===== src/rtl/dice_race_pkg.sv =====
// Shared types for the dice race game.
//   color_e       dice color code, shared with the color detector
//   turn_state_e  turn sequencer state encoding (also exported as state_dbg)
//   color_steps   maps an accepted dice color to a square count
package dice_race_pkg;

  typedef enum logic [1:0] {
    COLOR_NONE  = 2'b00,
    COLOR_RED   = 2'b01,
    COLOR_GREEN = 2'b10,
    COLOR_BLUE  = 2'b11
  } color_e;

  typedef enum logic [2:0] {
    ST_WAIT_CLEAR = 3'd0,
    ST_WAIT_ROLL  = 3'd1,
    ST_MOVE       = 3'd2,
    ST_GAME_OVER  = 3'd3
  } turn_state_e;

  // Step counts are passed in so each instance can use its own map.
  function automatic logic [1:0] color_steps(input color_e     c,
                                             input logic [1:0] red_s,
                                             input logic [1:0] green_s,
                                             input logic [1:0] blue_s);
    logic [1:0] s;
    s = 2'd0;
    case (c)
      COLOR_RED:   s = red_s;
      COLOR_GREEN: s = green_s;
      COLOR_BLUE:  s = blue_s;
      default:     s = 2'd0;
    endcase
    return s;
  endfunction

endpackage


===== src/rtl/dice_turn_fsm.sv =====
// Turn sequencer for the dice race. Accepts a dice color, animates the
// active player's token one square per step_tick, then waits for a clear
// white background before handing the turn to the next player.
//
// Ports:
//   clk, reset            clock, asynchronous active-high reset
//   stable_color [1:0]    dice color, sampled only with result_ready
//   result_ready          single-cycle pulse: stable_color is valid
//   current_state_white   level: white background detected
//   step_tick             single-cycle pulse per animation step
//   game_restart          synchronous single-cycle restart request
//   pos_flat              player i position at [i*PW +: PW]
//   active_player [1:0]   player whose turn it is
//   moving                high while in MOVE
//   last_color [1:0]      most recently accepted roll
//   winner_valid, winner  game over flag and winning player
//   state_dbg [2:0]       current state encoding
module dice_turn_fsm
  import dice_race_pkg::*;
#(
  parameter int NUM_PLAYERS = 2,
  parameter int TRACK_LEN   = 20,
  parameter int RED_STEPS   = 1,
  parameter int GREEN_STEPS = 2,
  parameter int BLUE_STEPS  = 3,
  localparam int PW         = $clog2(TRACK_LEN + 1)
) (
  input  logic                      clk,
  input  logic                      reset,
  input  logic [1:0]                stable_color,
  input  logic                      result_ready,
  input  logic                      current_state_white,
  input  logic                      step_tick,
  input  logic                      game_restart,
  output logic [NUM_PLAYERS*PW-1:0] pos_flat,
  output logic [1:0]                active_player,
  output logic                      moving,
  output logic [1:0]                last_color,
  output logic                      winner_valid,
  output logic [1:0]                winner,
  output logic [2:0]                state_dbg
);

  // Handshake: result_ready is a valid-only pulse with no back-pressure.
  // It is consumed only in WAIT_ROLL with a non-NONE color; in every other
  // case the roll is dropped, never queued.

  turn_state_e state_q, state_d;
  logic        after_move_q, after_move_d;
  logic [1:0]  player_q, player_d;
  color_e      last_q, last_d;
  logic        winv_q, winv_d;
  logic [1:0]  winner_q, winner_d;
  logic [1:0]  steps_q, steps_d;
  logic [PW-1:0] pos_q [NUM_PLAYERS];
  logic [PW-1:0] pos_d [NUM_PLAYERS];

  logic [PW-1:0] cur_pos;
  logic [PW-1:0] new_pos;
  logic [1:0]    new_steps;
  logic [1:0]    next_player;

  always_comb begin
    state_d      = state_q;
    after_move_d = after_move_q;
    player_d     = player_q;
    last_d       = last_q;
    winv_d       = winv_q;
    winner_d     = winner_q;
    steps_d      = steps_q;
    for (int i = 0; i < NUM_PLAYERS; i++) pos_d[i] = pos_q[i];

    cur_pos = '0;
    for (int i = 0; i < NUM_PLAYERS; i++)
      if (player_q == 2'(i)) cur_pos = pos_q[i];
    new_pos     = cur_pos + PW'(1);
    new_steps   = steps_q - 2'd1;
    next_player = (player_q == 2'(NUM_PLAYERS - 1)) ? 2'd0 : player_q + 2'd1;

    if (game_restart) begin
      state_d      = ST_WAIT_CLEAR;
      after_move_d = 1'b0;
      player_d     = 2'd0;
      last_d       = COLOR_NONE;
      winv_d       = 1'b0;
      winner_d     = 2'd0;
      steps_d      = 2'd0;
      for (int i = 0; i < NUM_PLAYERS; i++) pos_d[i] = '0;
    end else begin
      case (state_q)
        ST_WAIT_CLEAR: begin
          if (current_state_white) begin
            // Turn only passes on after a completed move, not after restart.
            if (after_move_q) player_d = next_player;
            after_move_d = 1'b0;
            state_d      = ST_WAIT_ROLL;
          end
        end
        ST_WAIT_ROLL: begin
          if (result_ready && (stable_color != COLOR_NONE)) begin
            steps_d = color_steps(color_e'(stable_color), 2'(RED_STEPS),
                                  2'(GREEN_STEPS), 2'(BLUE_STEPS));
            last_d  = color_e'(stable_color);
            state_d = ST_MOVE;
          end
        end
        ST_MOVE: begin
          if (step_tick) begin
            for (int i = 0; i < NUM_PLAYERS; i++)
              if (player_q == 2'(i)) pos_d[i] = new_pos;
            steps_d = new_steps;
            // Reaching the finish ends the game; leftover steps are dropped.
            if (new_pos == PW'(TRACK_LEN)) begin
              winv_d   = 1'b1;
              winner_d = player_q;
              state_d  = ST_GAME_OVER;
            end else if (new_steps == 2'd0) begin
              after_move_d = 1'b1;
              state_d      = ST_WAIT_CLEAR;
            end
          end
        end
        ST_GAME_OVER: begin
        end
        default: state_d = ST_WAIT_CLEAR;
      endcase
    end
  end

  always_ff @(posedge clk or posedge reset) begin
    if (reset) begin
      state_q      <= ST_WAIT_CLEAR;
      after_move_q <= 1'b0;
      player_q     <= 2'd0;
      last_q       <= COLOR_NONE;
      winv_q       <= 1'b0;
      winner_q     <= 2'd0;
      steps_q      <= 2'd0;
      for (int i = 0; i < NUM_PLAYERS; i++) pos_q[i] <= '0;
    end else begin
      state_q      <= state_d;
      after_move_q <= after_move_d;
      player_q     <= player_d;
      last_q       <= last_d;
      winv_q       <= winv_d;
      winner_q     <= winner_d;
      steps_q      <= steps_d;
      for (int i = 0; i < NUM_PLAYERS; i++) pos_q[i] <= pos_d[i];
    end
  end

  for (genvar g = 0; g < NUM_PLAYERS; g++) begin : g_pos
    assign pos_flat[g*PW +: PW] = pos_q[g];
  end

  assign active_player = player_q;
  assign moving        = (state_q == ST_MOVE);
  assign last_color    = last_q;
  assign winner_valid  = winv_q;
  assign winner        = winner_q;
  assign state_dbg     = state_q;

endmodule

===== config.mk =====
export PLATFORM = ihp-sg13g2
export DESIGN_NAME = dice_turn_fsm
export DESIGN_NICKNAME = d
export VERILOG_FILES = /design/src/rtl/dice_race_pkg.sv /design/src/rtl/dice_turn_fsm.sv
export SDC_FILE = /design/constraint.sdc
export NUM_CORES = 1
export LEC_CHECK = 0
export ABC_AREA = 0
export BUFFER_PORTS_ARGS = -buffer_cell sg13g2_buf_2
export CORE_MARGIN = 20
export CORE_UTILIZATION = 50
export CTS_CLUSTER_SIZE = 4
export DETAILED_ROUTE_END_ITERATION = 7
export PLACE_DENSITY_LB_ADDON = 0.2
export SETUP_SLACK_MARGIN = 0.3
export SLEW_MARGIN = 20
export SYNTH_ARGS = -nofsm -noshare
export SYNTH_HDL_FRONTEND = slang
export SYNTH_SLANG_ARGS = --single-unit

===== constraint.sdc =====
create_clock -name clk -period 2.5 [get_ports clk]
set_input_delay 0.125 -clock clk [delete_from_list [all_inputs] [get_ports clk]]
set_output_delay 0.125 -clock clk [all_outputs]
set_load 0.005 [all_outputs]

===== ihp-sg13g2_excerpts/config.mk =====
# From ihp-sg13g2/config.mk (excerpt)
# The design's config.mk overrides what is set with ?=.
export DONT_USE_CELLS += \
sg13g2_lgcp_1 \
sg13g2_sighold \
sg13g2_slgcp_1 \
sg13g2_dfrbp_2
export IO_PLACER_V ?= Metal2
export IO_PLACER_H ?= Metal3
export MIN_ROUTING_LAYER    ?= Metal2
export MAX_ROUTING_LAYER    ?= Metal5

===== ihp-sg13g2_excerpts/tech.lef =====
# From ihp-sg13g2/lef/sg13g2_tech.lef (excerpt)
LAYER Metal1
  TYPE ROUTING ;
  DIRECTION HORIZONTAL ;
  PITCH 0.42 ;
  WIDTH 0.16 ;
END Metal1
LAYER Metal2
  TYPE ROUTING ;
  DIRECTION VERTICAL ;
  PITCH 0.48 ;
  WIDTH 0.20 ;
END Metal2
LAYER Metal3
  TYPE ROUTING ;
  DIRECTION HORIZONTAL ;
  PITCH 0.42 ;
  WIDTH 0.20 ;
END Metal3
LAYER Metal4
  TYPE ROUTING ;
  DIRECTION VERTICAL ;
  PITCH 0.48 ;
  WIDTH 0.20 ;
END Metal4
LAYER Metal5
  TYPE ROUTING ;
  DIRECTION HORIZONTAL ;
  PITCH 0.42 ;
  WIDTH 0.20 ;
END Metal5
# From ihp-sg13g2/lef/sg13g2_stdcell.lef (excerpt)
SITE CoreSite
  CLASS CORE ;
  SIZE 0.48 BY 3.78 ;
END CoreSite

===== ihp-sg13g2_excerpts/setRC.tcl =====
# From ihp-sg13g2/setRC.tcl (excerpt)
# kohm/um and pF/um, for estimates until the routed wires are extracted.
set_layer_rc -layer Metal2 -resistance 2.53519E-03 -capacitance 1.69121E-04
set_layer_rc -layer Metal3 -resistance 1.54329E-03 -capacitance 1.82832E-04
set_layer_rc -layer Metal4 -resistance 6.31424E-04 -capacitance 1.66454E-04
set_layer_rc -layer Metal5 -resistance 6.84051E-04 -capacitance 8.57431E-05
set_wire_rc -signal -resistance 2.07259E-03 -capacitance 1.73072E-04
set_wire_rc -clock -resistance 2.48603E-03 -capacitance 1.44812E-04

===== ihp-sg13g2_excerpts/cells.lib =====
/* An excerpt, not the whole library; the values are those that the flow read. Cells: for some kinds
   of gate, the type with the most instances after synthesis (run 1). Some cells of the worst setup
   path after synthesis (run 1) are included. Delay tables are given for some arcs of that path.
   Further tables are examples, with their first few index points only. Other cells, attributes and
   tables are omitted. */
/* ihp-sg13g2/lib/sg13g2_stdcell_typ_1p20V_25C.lib */
library (sg13g2_stdcell_typ_1p20V_25C) {
  delay_model : table_lookup;
  capacitive_load_unit (1,pf);
  leakage_power_unit : "1pW";
  time_unit : "1ns";
  voltage_unit : "1V";
  nom_temperature : 25;
  nom_voltage : 1.2;
  operating_conditions (sg13g2_stdcell_typ_1p20V_25C) {
    process : 1;
    temperature : 25;
    voltage : 1.2;
  }
  lu_table_template (TIMING_DELAY_7x7ds1) {
    variable_1 : input_net_transition;
    variable_2 : total_output_net_capacitance;
  }
  power_lut_template (passive_POWER_7x1ds1) {
    variable_1 : input_transition_time;
  }
  cell (sg13g2_a21oi_1) {
    area : 9.072;
    cell_leakage_power : 114.477;
    pin (Y) {
      direction : "output";
      function : "!((A1*A2)+B1)";
    }
    pin (A1) {
      direction : "input";
      capacitance : 0.00301392;
    }
    pin (A2) {
      direction : "input";
      capacitance : 0.00304949;
    }
    pin (B1) {
      direction : "input";
      capacitance : 0.00287829;
    }
  }
  cell (sg13g2_buf_2) {
    area : 9.072;
    pin (X) {
      direction : "output";
      function : "A";
      timing () {
        related_pin : "A";
        timing_sense : positive_unate;
        timing_type : combinational;
        cell_fall (TIMING_DELAY_7x7ds1) {
          index_1 ("0.0186, 0.0966, 0.174, 0.3294, 0.6408, 1.263, 2.5074");
          index_2 ("0.001, 0.0468, 0.078, 0.1296, 0.216, 0.36, 0.6");
          values ( \
            "0.0610477, 0.122568, 0.157706, 0.215185, 0.311077, 0.470558, 0.736255", \
            "0.0973287, 0.160149, 0.195372, 0.252816, 0.348678, 0.508213, 0.773823", \
            "0.121182, 0.185907, 0.221283, 0.278717, 0.374545, 0.533945, 0.799671", \
            "0.154834, 0.224317, 0.259635, 0.317004, 0.4127, 0.572011, 0.837483", \
            "0.200369, 0.278554, 0.314848, 0.371552, 0.466412, 0.625818, 0.890958", \
            "0.25536, 0.348347, 0.386094, 0.442896, 0.537948, 0.696205, 0.961124", \
            "0.323575, 0.436744, 0.478766, 0.539276, 0.635419, 0.794093, 1.05872" \
          );
        }
      }
    }
    pin (A) {
      direction : "input";
      capacitance : 0.00261926;
    }
  }
  cell (sg13g2_dfrbpq_1) {
    area : 48.9888;
    cell_leakage_power : 510.516;
    pin (Q) {
      direction : "output";
      function : "IQ";
      timing () {
        related_pin : "CLK";
        timing_sense : non_unate;
        timing_type : rising_edge;
        cell_rise (TIMING_DELAY_7x7ds1) {
          index_1 ("0.0186, 0.0966, 0.174, 0.3294, 0.6408, 1.263, 2.5074");
          index_2 ("0.001, 0.0234, 0.039, 0.0648, 0.108, 0.18, 0.3");
          values ( \
            "0.156312, 0.221556, 0.264872, 0.336742, 0.456284, 0.655461, 0.98727", \
            "0.193883, 0.259702, 0.303134, 0.374646, 0.494267, 0.693571, 1.02603", \
            "0.219552, 0.28525, 0.328671, 0.400172, 0.519756, 0.718981, 1.05283", \
            "0.258003, 0.323679, 0.367198, 0.438686, 0.558207, 0.75734, 1.0894", \
            "0.313349, 0.378983, 0.422406, 0.494019, 0.613563, 0.812697, 1.14462", \
            "0.389671, 0.455303, 0.498808, 0.570266, 0.689911, 0.889149, 1.22102", \
            "0.492522, 0.55849, 0.601935, 0.673454, 0.793027, 0.992345, 1.32417" \
          );
        }
      }
    }
    pin (CLK) {
      direction : "input";
      capacitance : 0.00276968;
      internal_power () {
        rise_power (passive_POWER_7x1ds1) {
          index_1 ("0.0186, 0.0966");
          values ( \
            "0.0110468, 0.0106605" \
          );
        }
      }
    }
    pin (D) {
      direction : "input";
      capacitance : 0.00141962;
    }
    pin (RESET_B) {
      direction : "input";
      capacitance : 0.00508666;
    }
    ff (IQ,IQN) {
      clear : "RESET_B'";
      clocked_on : "CLK";
      next_state : "D";
    }
  }
  cell (sg13g2_inv_1) {
    area : 5.4432;
    cell_leakage_power : 63.0032;
    pin (Y) {
      direction : "output";
      function : "!(A)";
    }
    pin (A) {
      direction : "input";
      capacitance : 0.00286745;
    }
  }
  cell (sg13g2_nor2_1) {
    area : 7.2576;
    cell_leakage_power : 82.9235;
    pin (Y) {
      direction : "output";
      function : "!(A+B)";
    }
    pin (A) {
      direction : "input";
      capacitance : 0.00304068;
    }
    pin (B) {
      direction : "input";
      capacitance : 0.00291906;
    }
  }
  cell (sg13g2_or3_1) {
    area : 12.7008;
    pin (X) {
      direction : "output";
      function : "(A+B+C)";
      timing () {
        related_pin : "C";
        timing_sense : positive_unate;
        timing_type : combinational;
        cell_fall (TIMING_DELAY_7x7ds1) {
          index_1 ("0.0186, 0.0966, 0.174, 0.3294, 0.6408, 1.263, 2.5074");
          index_2 ("0.001, 0.0234, 0.039, 0.0648, 0.108, 0.18, 0.3");
          values ( \
            "0.11264, 0.18736, 0.225768, 0.284654, 0.381402, 0.541525, 0.807811", \
            "0.141305, 0.216676, 0.254781, 0.314059, 0.410709, 0.570823, 0.837259", \
            "0.164365, 0.241043, 0.27962, 0.339115, 0.436031, 0.596188, 0.862563", \
            "0.199386, 0.278259, 0.316905, 0.37684, 0.474305, 0.634851, 0.901166", \
            "0.247848, 0.333104, 0.372336, 0.432446, 0.529649, 0.690653, 0.957826", \
            "0.310212, 0.407046, 0.448191, 0.509213, 0.606431, 0.766258, 1.0334", \
            "0.393843, 0.510343, 0.555991, 0.619816, 0.718433, 0.879112, 1.14576" \
          );
        }
      }
    }
    pin (A) {
      direction : "input";
      capacitance : 0.00259423;
    }
    pin (B) {
      direction : "input";
      capacitance : 0.00252763;
    }
    pin (C) {
      direction : "input";
      capacitance : 0.00240308;
    }
  }
}

Yosys cells after proc, flatten, opt, wreduce, memory -nomap -nowiden
Index checks and enable logic that the tools add are counted.
{ "word_totals": {"regBits": 23, "inputBits": 8, "out_inout_bits": 21, "word_cells": 93} }
{ "classes": {"add_sub_neg": 3, "eq_ne": 15, "n_mux": 41, "reduce_logical": 25} }
{ "op_table": {"columns": ["op", "count"], "rows": [
  ["$mux W10", 3],
  ["$mux W2", 15],
  ["$reduce_bool A2 Y1", 11],
  ["$mux W5", 4],
  ["$mux W3", 6],
  ["$reduce_and A3 Y1", 5],
  ["$ne A3 B3 Y1 const B", 4],
  ["$pmux W3 S4", 1],
  ["$reduce_and A5 Y1", 2],
  ["$mux W1", 9],
  ["$eq A3 B2 Y1 const B", 2],
  ["$pmux W2 S3", 1],
  ["$reduce_bool A3 Y1", 2],
  ["$add A5 B1 Y5 const B", 1],
  ["$eq A5 B5 Y1 const B", 1],
  ["$eq A2 B1 Y1 const B", 2],
  ["$eq A2 B2 Y1 const B", 2],
  ["$logic_not A2 Y1", 2],
  ["$ne A4 B2 Y1 const B", 1],
  ["$pmux W2 S2", 1],
  ["$eq A3 B1 Y1 const B", 1],
  ["$logic_not A3 Y1", 1],
  ["$ne A3 B2 Y1 const B", 1],
  ["$add A2 B1 Y2 const B", 1],
  ["other kinds (5)", 5]
]} }

Logic depth before layout (Yosys ltp)
Gate-level depths: netlist (run 1).
{ "logic_depth": {"word_depth": 9, "depth_mapped": 5, "depth_no_buf": 4} }

Worst setup path before layout (run 1)
Ideal clock, no wire load.
{ "synth_timing": {"path_type": "register to register", "startpoint": "register state_q[1], in the netlist state_dbg[1]", "endpoint": "register pos_q, in the netlist pos_flat[3]", "arrival_time_ns": 0.875, "path_slack_ns": 1.503, "stages_incl_launch_ff": 6, "period_less_slack_ns": 0.997, "path_cell_list": "dfrbpq_1 -> nand3b_1 -> buf_2 -> or3_1 -> nor3_2 -> mux2_1"} }
{ "synth_via": {"elab_chain_len": 3} }
{ "synth_lines": {"columns": ["element", "line_no", "text"], "rows": [
  ["start, declared", "dice_turn_fsm.sv:48", "turn_state_e state_q, state_d;"],
  ["start signal, assigned", "dice_turn_fsm.sv:141", "state_q <= state_d;"],
  ["$eq A3 B2 Y1", "dice_turn_fsm.sv:90", "case (state_q)"],
  ["$reduce_bool A2 Y1 (no line)", null, null],
  ["$reduce_and A3 Y1 (no line)", null, null],
  ["end, declared", "dice_turn_fsm.sv:55", "logic [PW-1:0] pos_q [NUM_PLAYERS];"]
]} }
Every way passes these cells.
A chain may end at the register's enable or synchronous reset.

Worst setup path in the final report (run 1)
Ends and elaborated chain as after synthesis.

Use of the excerpt's cells after synthesis (run 1)
{ "synth_cells_by_type": {"columns": ["lib_cell", "count", "area_um2"], "rows": [
  ["dfrbpq_1", 22, 1077.8],
  ["nor2_1", 15, 108.9],
  ["a21oi_1", 11, 99.8],
  ["inv_1", 10, 54.4],
  ["or3_1", 3, 38.1],
  ["buf_2", 1, 9.1],
  ["other types (20)", 70, 771.0],
  ["total", 132, 2159.1]
]} }

Worst setup path after synthesis (run 1), arc by arc
Ideal clock, no wire load.
{ "synth_launch": {"path_type": "register to register", "launch_clock_arrival_ns": 0.0000} }
{ "synth_path_arcs": {"columns": ["lib_cell", "pins", "edge_in_out", "input_slew_ns", "output_load_pF", "arc_delay_ns", "out_arrival_ns"], "rows": [
  ["dfrbpq_1", "CLK->Q", "rise->rise", 0.0000, 0.0306, 0.2325, 0.2325],
  ["nand3b_1", "C->Y", "rise->fall", 0.1321, 0.0026, 0.1032, 0.3357],
  ["buf_2", "A->X", "fall->fall", 0.0572, 0.0287, 0.1166, 0.4522],
  ["or3_1", "C->X", "fall->fall", 0.0566, 0.0159, 0.1766, 0.6288],
  ["nor3_2", "C->Y", "fall->rise", 0.0730, 0.0051, 0.0814, 0.7102],
  ["mux2_1", "S->X", "rise->fall", 0.0766, 0.0014, 0.1647, 0.8750]
]} }
{ "synth_path_end": {"arrival_time_ns": 0.8750, "required_time_ns": 2.3782, "path_slack_ns": 1.5033} }

==> results.md, run 1 <==
- Vias after detailed routing: 1,037
- Max Cap Viol: 0
- Total gr overflow: 0
- Vias in the first global route: 1,029
- Cell Area, Placed: 2400 sq um
- Seq/Total Area, Yosys: 49.92%
- Longest Clk Path Bufs: 2
- Critical path data required time: 2.58 ns
- Number of placement rows: 16
- Mux share of post-synthesis cell area: 5.042%
- Cts hold-fix bufs: 0
- Die extent in x: 105.7 um
- Largest net degree at the start of global routing: 9
- Ys flop type: dfrbpq_1
- Via density: 6.173
- Max-fanout violation count: 0
- Initial antenna violation count: 0
- Pwr dens: 261.5 nW/um^2
- Die footprint: 11,180 sq um
- Final setup fails: 0
- Post-synth top area share: 49.92%
- Share of layout cells above drive strength 1: 20.24%
- Initial DRC Count: 85
- Post-Syn Area per Cell: 16.36 sq um
- CP max-delay cell: dfrbpq_1
- Yosys Warn Count: 1
- Crit. End Element: flop
- Buffers on Ports: 27
- Mapped Cells: 132
- Ports: 29
- Die Ht: 105.7 um
- Worst-path cell chain: nand3b_1 -> buf_1 -> or3_1 -> nor3_2 -> mux2_1
- Placed cells: 161
- RSZ-0062 raised after global routing: false
- Post-Layout Inst Area: 2457 sq um
- Area growth syn-to-layout: 13.78%
- CTS buffer count: 5
- Final Hold Fails: 0
- Total of flip-flops plus latches after synthesis: 22
- Power Total: 0.6423 mW
- Fin util: 62.22%
- Post-route DRC: 0
- R2R setup slack: 1.28 ns
- Largest cells by area after synthesis: dfrbpq_1 50%, nor2_1 5.0%, mux2_1 5.0%
- Post-Route Skew: 0.01061 ns
- Status: completed
- Post-layout nets: 176
- Most frequent cells after synthesis: 22 x dfrbpq_1, 15 x nor2_1, 11 x a21oi_1
- Post-synthesis compound-gate area fraction: 8.652%
- Routed WL per cell: 23.82 um
- Distinct cells, synth: 26
- First-pass GRT wire length: 6.516 mm
- Largest area contributor in the netlist: dfrbpq_1
- CP Data Arrival Time: 1.31 ns
- Most common cell in the netlist: dfrbpq_1
- Total core area: 3948 sq um
- Initial DRT Pass Iterations: 4
- Finished Layout Cells: 168
- Tmin final: 1.221 ns
- Later-pin clock latency in the skew report: 0.20 ns
- Tot GR Track Use: 5.411%
- Fmax: 818.9 MHz
- Fin crit share: 48.85%
- HPWL after DPL: 3.250 mm
- Antenna fix cells: 0
- Num tapcells: 0
- Worst setup path class: flop to flop
- Slew Viols, Final: 0
- Initial core utilization: 54.69%
- Post-CTS resize count: 0
- Setup tns final: 0 ns
- CTS root buffer: buf_2
- Routability cong.: 0.4925
- Setup Buffers After CTS: 0
- Worst-path clk slew: 0.07 ns
- XOR/XNOR Fraction of Synth Area: 3.361%
- Antenna Nets Post-Route: 0
- Leakage: 100.0 nW
- Worst-margin pin slew: 0.2482 ns
- Max IR drop VDD: 1.419 mV
- Post-synthesis simple-gate area fraction: 27.31%
- CTS tree: done
- Crit-path max cell delay: 0.28 ns
- Slew HR: 90.10%
- Final wirelength: 4.002 mm
- Syn nets: 140
- Mapped cell area: 2159 sq um
- Clock Sinks: 22
- Worst setup SP type: flop
- Hold Path Class: input port to flop
- Max FO, Critical Path: 8
- Combinational family with the most area after synthesis: simple AND/OR/NAND/NOR gates
- H-tree depth: 2
-- sequential cells by signal, indices dropped and copies added, names as in the netlist --
name           count
pos_flat          10
active_player      2
last_color         2
state_dbg          2
steps_q            2
winner             2
after_move_q       1
winner_valid       1
-- worst paths after layout --
| kind | start | depth (start not counted) | endpoint |
|---|---|---|---|
| worst min register to register | winner[1] | 1 | winner[1] |
| worst max register to register | state_dbg[1] | 5 | pos_flat[3] |
| max in group asynchronous | reset | 3 | pos_flat[1] |
| worst min-delay path | game_restart | 2 | active_player[0] |
| worst max-delay path | state_dbg[1] | 5 | pos_flat[3] |
| min in group asynchronous | reset | 2 | active_player[0] |
-- metrics by stage --
stage / hold slack, ns / worst slack (ns)
global placement: 0.2756 / 1.359
finish: 0.06790 / 1.279
CTS: 0.06020 / 1.285
floorplan: 0.2308 / 1.503
global route: 0.05546 / 1.176
detailed placement: 0.2761 / 1.307
-- power breakdown --
| group | switching [mW] | internal (mW) |
|---|---|---|
| registers | 0.00525 | 0.480 |
| logic | 0.0228 | 0.0162 |
| clock network | 0.0750 | 0.0425 |
-- cells in the final DEF, fill, tap and decap left out, drive strengths merged, types with 4 or more instances in the layout --
master,n
dfrbpq,22
xnor2,5
inv,12
nand2b,4
mux2,6
nand2,6
nor2b,7
nor4,5
buf,40
a21oi,11
nor2,15
nor3,8
-- metal layers --
metal,wire [um],GRT usage [%],up-vias
Metal5,0,0,-
Metal4,133,0,0
Metal3,1608,7.240,32
Metal2,2260,15.52,472
Metal1,-,-,533
-- worst max-delay path: cells and delay by family (launching register included) --
kind | cells | cell delay, ns
buffers and inverters | 1 | 0.17
flip-flops | 1 | 0.28
multiplexers | 1 | 0.17
AND/OR/NAND/NOR | 3 | 0.48
-- area by class of cell --
cell class | instances | area [sq um]
inverter | 10 | 54.43
multi-input combinational | 93 | 958.0
clock buffer | 5 | 45.36
sequential | 22 | 1078
clock inverter | 2 | 10.89
tie | 1 | 7.258
timing repair buffer | 35 | 303.0
fill | 220 | 1491
-- kinds of logic (layout without fill, tap and decap cells) --
logic type	count (synthesis)	count (layout)
buf+inv	16	52
compound gates	19	19
other cells	1	1
xor+xnor	5	5
mux	6	6
flops	22	22
simple gates	63	63
Power figures use the tool's default switching activity.
==> run 2, diff against run 1 <==
--- a/config.mk
+++ b/config.mk
@@ -8,7 +8,7 @@
 export ABC_AREA = 0
 export BUFFER_PORTS_ARGS = -buffer_cell sg13g2_buf_2
 export CORE_MARGIN = 20
-export CORE_UTILIZATION = 50
+export CORE_UTILIZATION = 49
 export CTS_CLUSTER_SIZE = 4
 export DETAILED_ROUTE_END_ITERATION = 7
 export PLACE_DENSITY_LB_ADDON = 0.2
==> constraint.sdc (replaced) <==
create_clock -name clk -period 1.1 [get_ports clk]
set_input_delay 0.055 -clock clk [delete_from_list [all_inputs] [get_ports clk]]
set_output_delay 0.055 -clock clk [all_outputs]
set_load 0.005 [all_outputs]
==> run 2 against run 1 <==
Cell count rose by 16%. Routed wire length up 16%. First-iteration DRC count decreased by 40%. Critical path type unchanged. Highest routed layer unchanged. Flip-flop and latch count did not move. Non-clock buffer count increased by 26.
==> results.md, run 2 (same netlist as run 1, synthesis figures left out) <==
- Post-Route Skew: 0.007321 ns
- Crit-path max cell delay: 0.22 ns
- First-pass GRT wire length: 7.344 mm
- Slew Viols, Final: 0
- Grt Metal4 use: 0%
- Power Total: 1.501 mW
- Ports: 29
- Dpl ws: 0.05568 ns
- Num tapcells: 0
- Number of placement rows: 16
- Die extent in x: 106.4 um
- Area growth syn-to-layout: 30.25%
- Hold Path Class: input port to flop
- Vias in the first global route: 1,159
- Initial DRC Count: 51
- Global route hottest layer: Metal2
- Leakage: 89.27 nW
- Metal2 Use GR: 16.08%
- Tmin final: 0.9909 ns
- Commonest non-fill, non-tap cells in the layout: 39 x buf_2, 24 x buf_1, 17 x dfrbpq_1
- Max IR drop VDD: 5.248 mV
- CP Data Arrival Time: 1.08 ns
- Worst setup path class: flop to flop
- Via density: 5.841
- Fin crit share: 90.08%
- Die Ht: 106.4 um
- Initial DRT Pass Iterations: 4
- Status: completed
- Pwr dens: 533.9 nW/um^2
- Total core area: 3977 sq um
- Post-route DRC: 0
- Share of layout cells above drive strength 1: 32.31%
- CTS root buffer: buf_2
- CTS buffer count: 5
- Final wirelength: 4.644 mm
- Worst-path cell chain: nand3b_1 -> a21o_1 -> buf_2 -> nor3_2 -> mux2_1
- Longest Clk Path Bufs: 2
- Later-pin clock latency in the skew report: 0.20 ns
- Initial antenna violation count: 0
- Die footprint: 11,320 sq um
- Max Cap Viol: 0
- Final Hold Fails: 0
- RSZ-0062 raised after global routing: true
- Worst-path clk slew: 0.07 ns
- Max FO, Critical Path: 7
- Routed WL per cell: 23.82 um
- Crit. End Element: flop
- Clock Sinks: 22
- Critical path data required time: 1.18 ns
- Setup tns final: 0 ns
- Worst-margin pin slew: 0.2391 ns
- Max reg flops: 10
- GR Util Metal3: 9.308%
- Antenna fix cells: 0
- CP max-delay cell: dfrbpq_2
- Max-fanout violation count: 0
- Vias after detailed routing: 1,139
- Post-layout nets: 202
- Total gr overflow: 0
- Routability cong.: 0.4949
- Fmax: 1009 MHz
- Initial core utilization: 54.29%
- WP buf/inv: 1
- Crit path max-delay family: simple AND/OR/NAND/NOR gates
- Tot GR Track Use: 6.127%
- Final setup fails: 0
- Buffers on Ports: 27
- Post-route worst setup slack: 0.1091 ns
- HPWL after DPL: 3.433 mm
- H-tree depth: 2
- Hold Slack: 0.04202 ns
- CTS tree: done
- Slew HR: 90.46%
- Fin util: 70.71%
- Worst setup SP type: flop
- Antenna Nets Post-Route: 0
- Largest net degree at the start of global routing: 9
- Commonest non-fill, non-tap cell in the layout: buf_2
-- run 2: cell types whose count changed in the layout (fill, tap and decap cells not counted), sizes merged --
cell	previous run	this run
buf	40	67
-- run 2: per-stage QoR --
step           instances  instance area (sq um)
6_report             195                   2812
5_1_grt              195                   2812
4_1_cts              192                   2787
3_5_place_dp         170                   2471
3_3_place_gp         170                   2471
2_1_floorplan        132                   2165
-- run 2: path summary, 6_finish.rpt --
check | start | endpoint | slack (ns) | cells after the start
hold reg to reg | winner[1] | winner[1] | 0.31 | 1
max in group asynchronous | reset | pos_flat[1] | 0.62 | 3
setup / recovery | active_player[0] | pos_flat[3] | 0.11 | 5
min in group asynchronous | reset | pos_flat[6] | 0.17 | 2
hold / removal | stable_color[1] | last_color[1] | 0.04 | 3
setup reg to reg | active_player[0] | pos_flat[3] | 0.11 | 5
-- run 2: layer usage --
metal	up-vias	routed length [um]
Metal5	-	0
Metal1	586	-
Metal2	523	2506
Metal4	0	189
Metal3	30	1949
-- run 2: cell type report --
class | count | area, sq um
clock buffer | 6 | 52.62
clock inverter | 2 | 10.89
fill | 190 | 1165
inverter | 10 | 58.06
multi-input combinational | 93 | 1036
sequential | 22 | 1087
tie | 1 | 7.258
timing repair buffer | 61 | 560.7
-- run 2: where the power goes --
group          switching, mW  internal, mW  total (mW)
Clock                  0.171         0.106       0.278
Sequential           0.00792          1.09        1.10
Combinational         0.0654        0.0555       0.121
-- run 2: timing repair --
item / in CTS / in global routing
hold buffers: 0 / 0
hold endpoints to repair: 0 / 0
pin swaps: 13 / 6
cloned: 0 / 0
endpoints found under the setup margin: 22 / 24
gates resized for setup: 26 / 2
setup buffers: 14 / 3
-- run 2: worst min-delay path: stages --
cell     delay, ns
buf_2         0.07
nand2_1       0.04
a21oi_1       0.05
==> run 3, diff against run 2 <==
--- a/config.mk
+++ b/config.mk
@@ -7,8 +7,10 @@
 export LEC_CHECK = 0
 export ABC_AREA = 0
 export BUFFER_PORTS_ARGS = -buffer_cell sg13g2_buf_2
+export CELL_PAD_IN_SITES_DETAIL_PLACEMENT = 1
+export CELL_PAD_IN_SITES_GLOBAL_PLACEMENT = 1
 export CORE_MARGIN = 20
-export CORE_UTILIZATION = 49
+export CORE_UTILIZATION = 38
 export CTS_CLUSTER_SIZE = 4
 export DETAILED_ROUTE_END_ITERATION = 7
 export PLACE_DENSITY_LB_ADDON = 0.2
==> run 3 against run 2 <==
Via count down 5.0%. Cell count down 4.1%. Fmax up 1.1%. Sequential power about the same. Total power up 6.3%. Non-clock buffer count down 8. Cell area down 1.8%.
==> results.md, run 3 (same netlist as run 1, synthesis figures left out) <==
- Largest net degree at the start of global routing: 9
- Crit-path max cell delay: 0.21 ns
- Max IR drop VDD: 4.572 mV
- Routed WL per cell: 25.90 um
- Fmax: 1021 MHz
- CTS buffer count: 5
- HP Start: stable_color[1]
- Antenna fix cells: 0
- Total gr overflow: 0
- Slew HR: 91.79%
- CTS tree: done
- Max reg flops: 10
- Leakage: 158.2 nW
- Later-pin clock latency in the skew report: 0.19 ns
- Area growth syn-to-layout: 27.90%
- Pwr dens: 577.9 nW/um^2
- Commonest non-fill, non-tap cell in the layout: buf_2
- Placed cells: 167
- Initial DRC Count: 47
- Buffers on Ports: 27
- Slew Viols, Final: 0
- Initial antenna violation count: 0
- Max-fanout violation count: 0
- CP max-delay cell: dfrbpq_2
- Commonest non-fill, non-tap cells in the layout: 37 x buf_2, 17 x dfrbpq_1, 14 x nor2_1, 14 x buf_1, 11 x inv_1
- Die extent in x: 115.4 um
- H-tree depth: 2
- Longest Clk Path Bufs: 2
- RSZ-0062 raised after global routing: true
- WP buf/inv: 0
- Crit. End Element: flop
- Final wirelength: 4.844 mm
- Routability cong.: 0.4999
- Tmin final: 0.9798 ns
- Worst setup SP type: flop
- Worst-path clk slew: 0.04 ns
- Total core area: 5378 sq um
- # fillers: 375
- Via density: 5.786
- Die footprint: 13,310 sq um
- Top layer used by detailed routing: Metal4
- Final Hold Fails: 0
- Critical path data required time: 1.17 ns
- Hold Path Class: input port to flop
- CP startpoint: active_player[0]
- Initial DRT Pass Iterations: 4
- Fin util: 51.35%
- Num tapcells: 0
- CP Data Arrival Time: 1.05 ns
- Metal3 Wirelength: 1.867 mm
- Worst r2r src: active_player[0]
- Initial core utilization: 40.15%
- Antenna Nets Post-Route: 0
- Vias after detailed routing: 1,082
- Crit path max-delay family: simple AND/OR/NAND/NOR gates
- HPWL after DPL: 3.495 mm
- Fin crit share: 89.07%
- First-pass GRT wire length: 7.696 mm
- Setup tns final: 0 ns
- Multi-input gate area: 1038 sq um
- CTS root buffer: buf_4
- Max FO, Critical Path: 6
- Status: completed
- Worst-margin pin slew: 0.2059 ns
- Clock Sinks: 22
- Tot GR Track Use: 5.190%
- Final setup fails: 0
- Finished Layout Cells: 187
- Metal2 WL: 2.944 mm
- Worst-path cell chain: nand3b_1 -> a21o_2 -> or3_1 -> mux2_1
- Post-layout nets: 194
- Vias in the first global route: 1,165
- FF+latch area: 1087 sq um
- Post-route DRC: 0
- Ports: 29
- Max Cap Viol: 0
- Die Ht: 115.4 um
- Post-Route Skew: 0.002677 ns
- Worst setup path class: flop to flop
- DR WL Metal4: 31 um
- Number of placement rows: 19
- Share of layout cells above drive strength 1: 36.36%
-- run 3: cell types whose count changed in the layout (fill, tap and decap cells not counted), moves of 2 or more --
cell	previous run	this run
buf_8	3	1
buf_2	39	37
buf_1	24	14
buf_4	1	7
nand2_1	5	3
nand2_2	1	3
-- run 3: power by group --
part	switching [mW]	internal, mW
Clock	0.178	0.183
Sequential	0.00614	1.10
Combinational	0.0677	0.0585
-- run 3: worst paths after layout --
path | to | slack (ns) | depth (start not counted)
max | winner[0] | 0.12 | 4
min | last_color[1] | 0.05 | 3
max reg2reg | winner[0] | 0.12 | 4
min reg2reg | last_color[1] | 0.31 | 2
max in group asynchronous | pos_flat[1] | 0.66 | 3
min in group asynchronous | winner_valid | 0.23 | 2
-- run 3: worst min-delay path, cell delays in order --
cell and delay (ns):
buf_2 0.07, nand2_1 0.03, a21oi_1 0.05
-- run 3: metrics by stage --
stage | worst slack [ns] | hold slack [ns] | power, mW | instance area, sq um
after global placement | 0.08002 | 0.2459 | 1.217 | 2453
final | 0.1202 | 0.04604 | 1.596 | 2762
after floorplan | 0.1482 | 0.1608 | 1.177 | 2165
after CTS | 0.1217 | 0.03928 | 1.604 | 2709
after detailed placement | 0.03267 | 0.2454 | 1.220 | 2453
after global routing | 0.08503 | 0.05423 | 1.647 | 2762
-- run 3: timing repair --
action | CTS | global route
pin swaps | 15 | 16
hold buffers | 0 | 0
resized for setup | 22 | 9
setup buffers | 8 | 4
setup endpoints to repair | 23 | 22
-- run 3: routing by layer --
| layer | up-vias | GRT usage, % |
|---|---|---|
| Metal3 | 10 | 7.270 |
| Metal5 | - | 0 |
| Metal4 | 0 | 0 |
| Metal1 | 575 | - |
| Metal2 | 497 | 14.44 |
-- run 3: final cells by class --
| cell class | instances | area share [%] |
|---|---|---|
| multi-input combinational | 93 | 37.58 |
| sequential | 22 | 39.36 |
| timing repair buffer | 53 | 17.48 |
| tie | 1 | 0.2628 |
| inverter | 10 | 2.037 |
| clock inverter | 2 | 0.3942 |
| clock buffer | 6 | 2.891 |
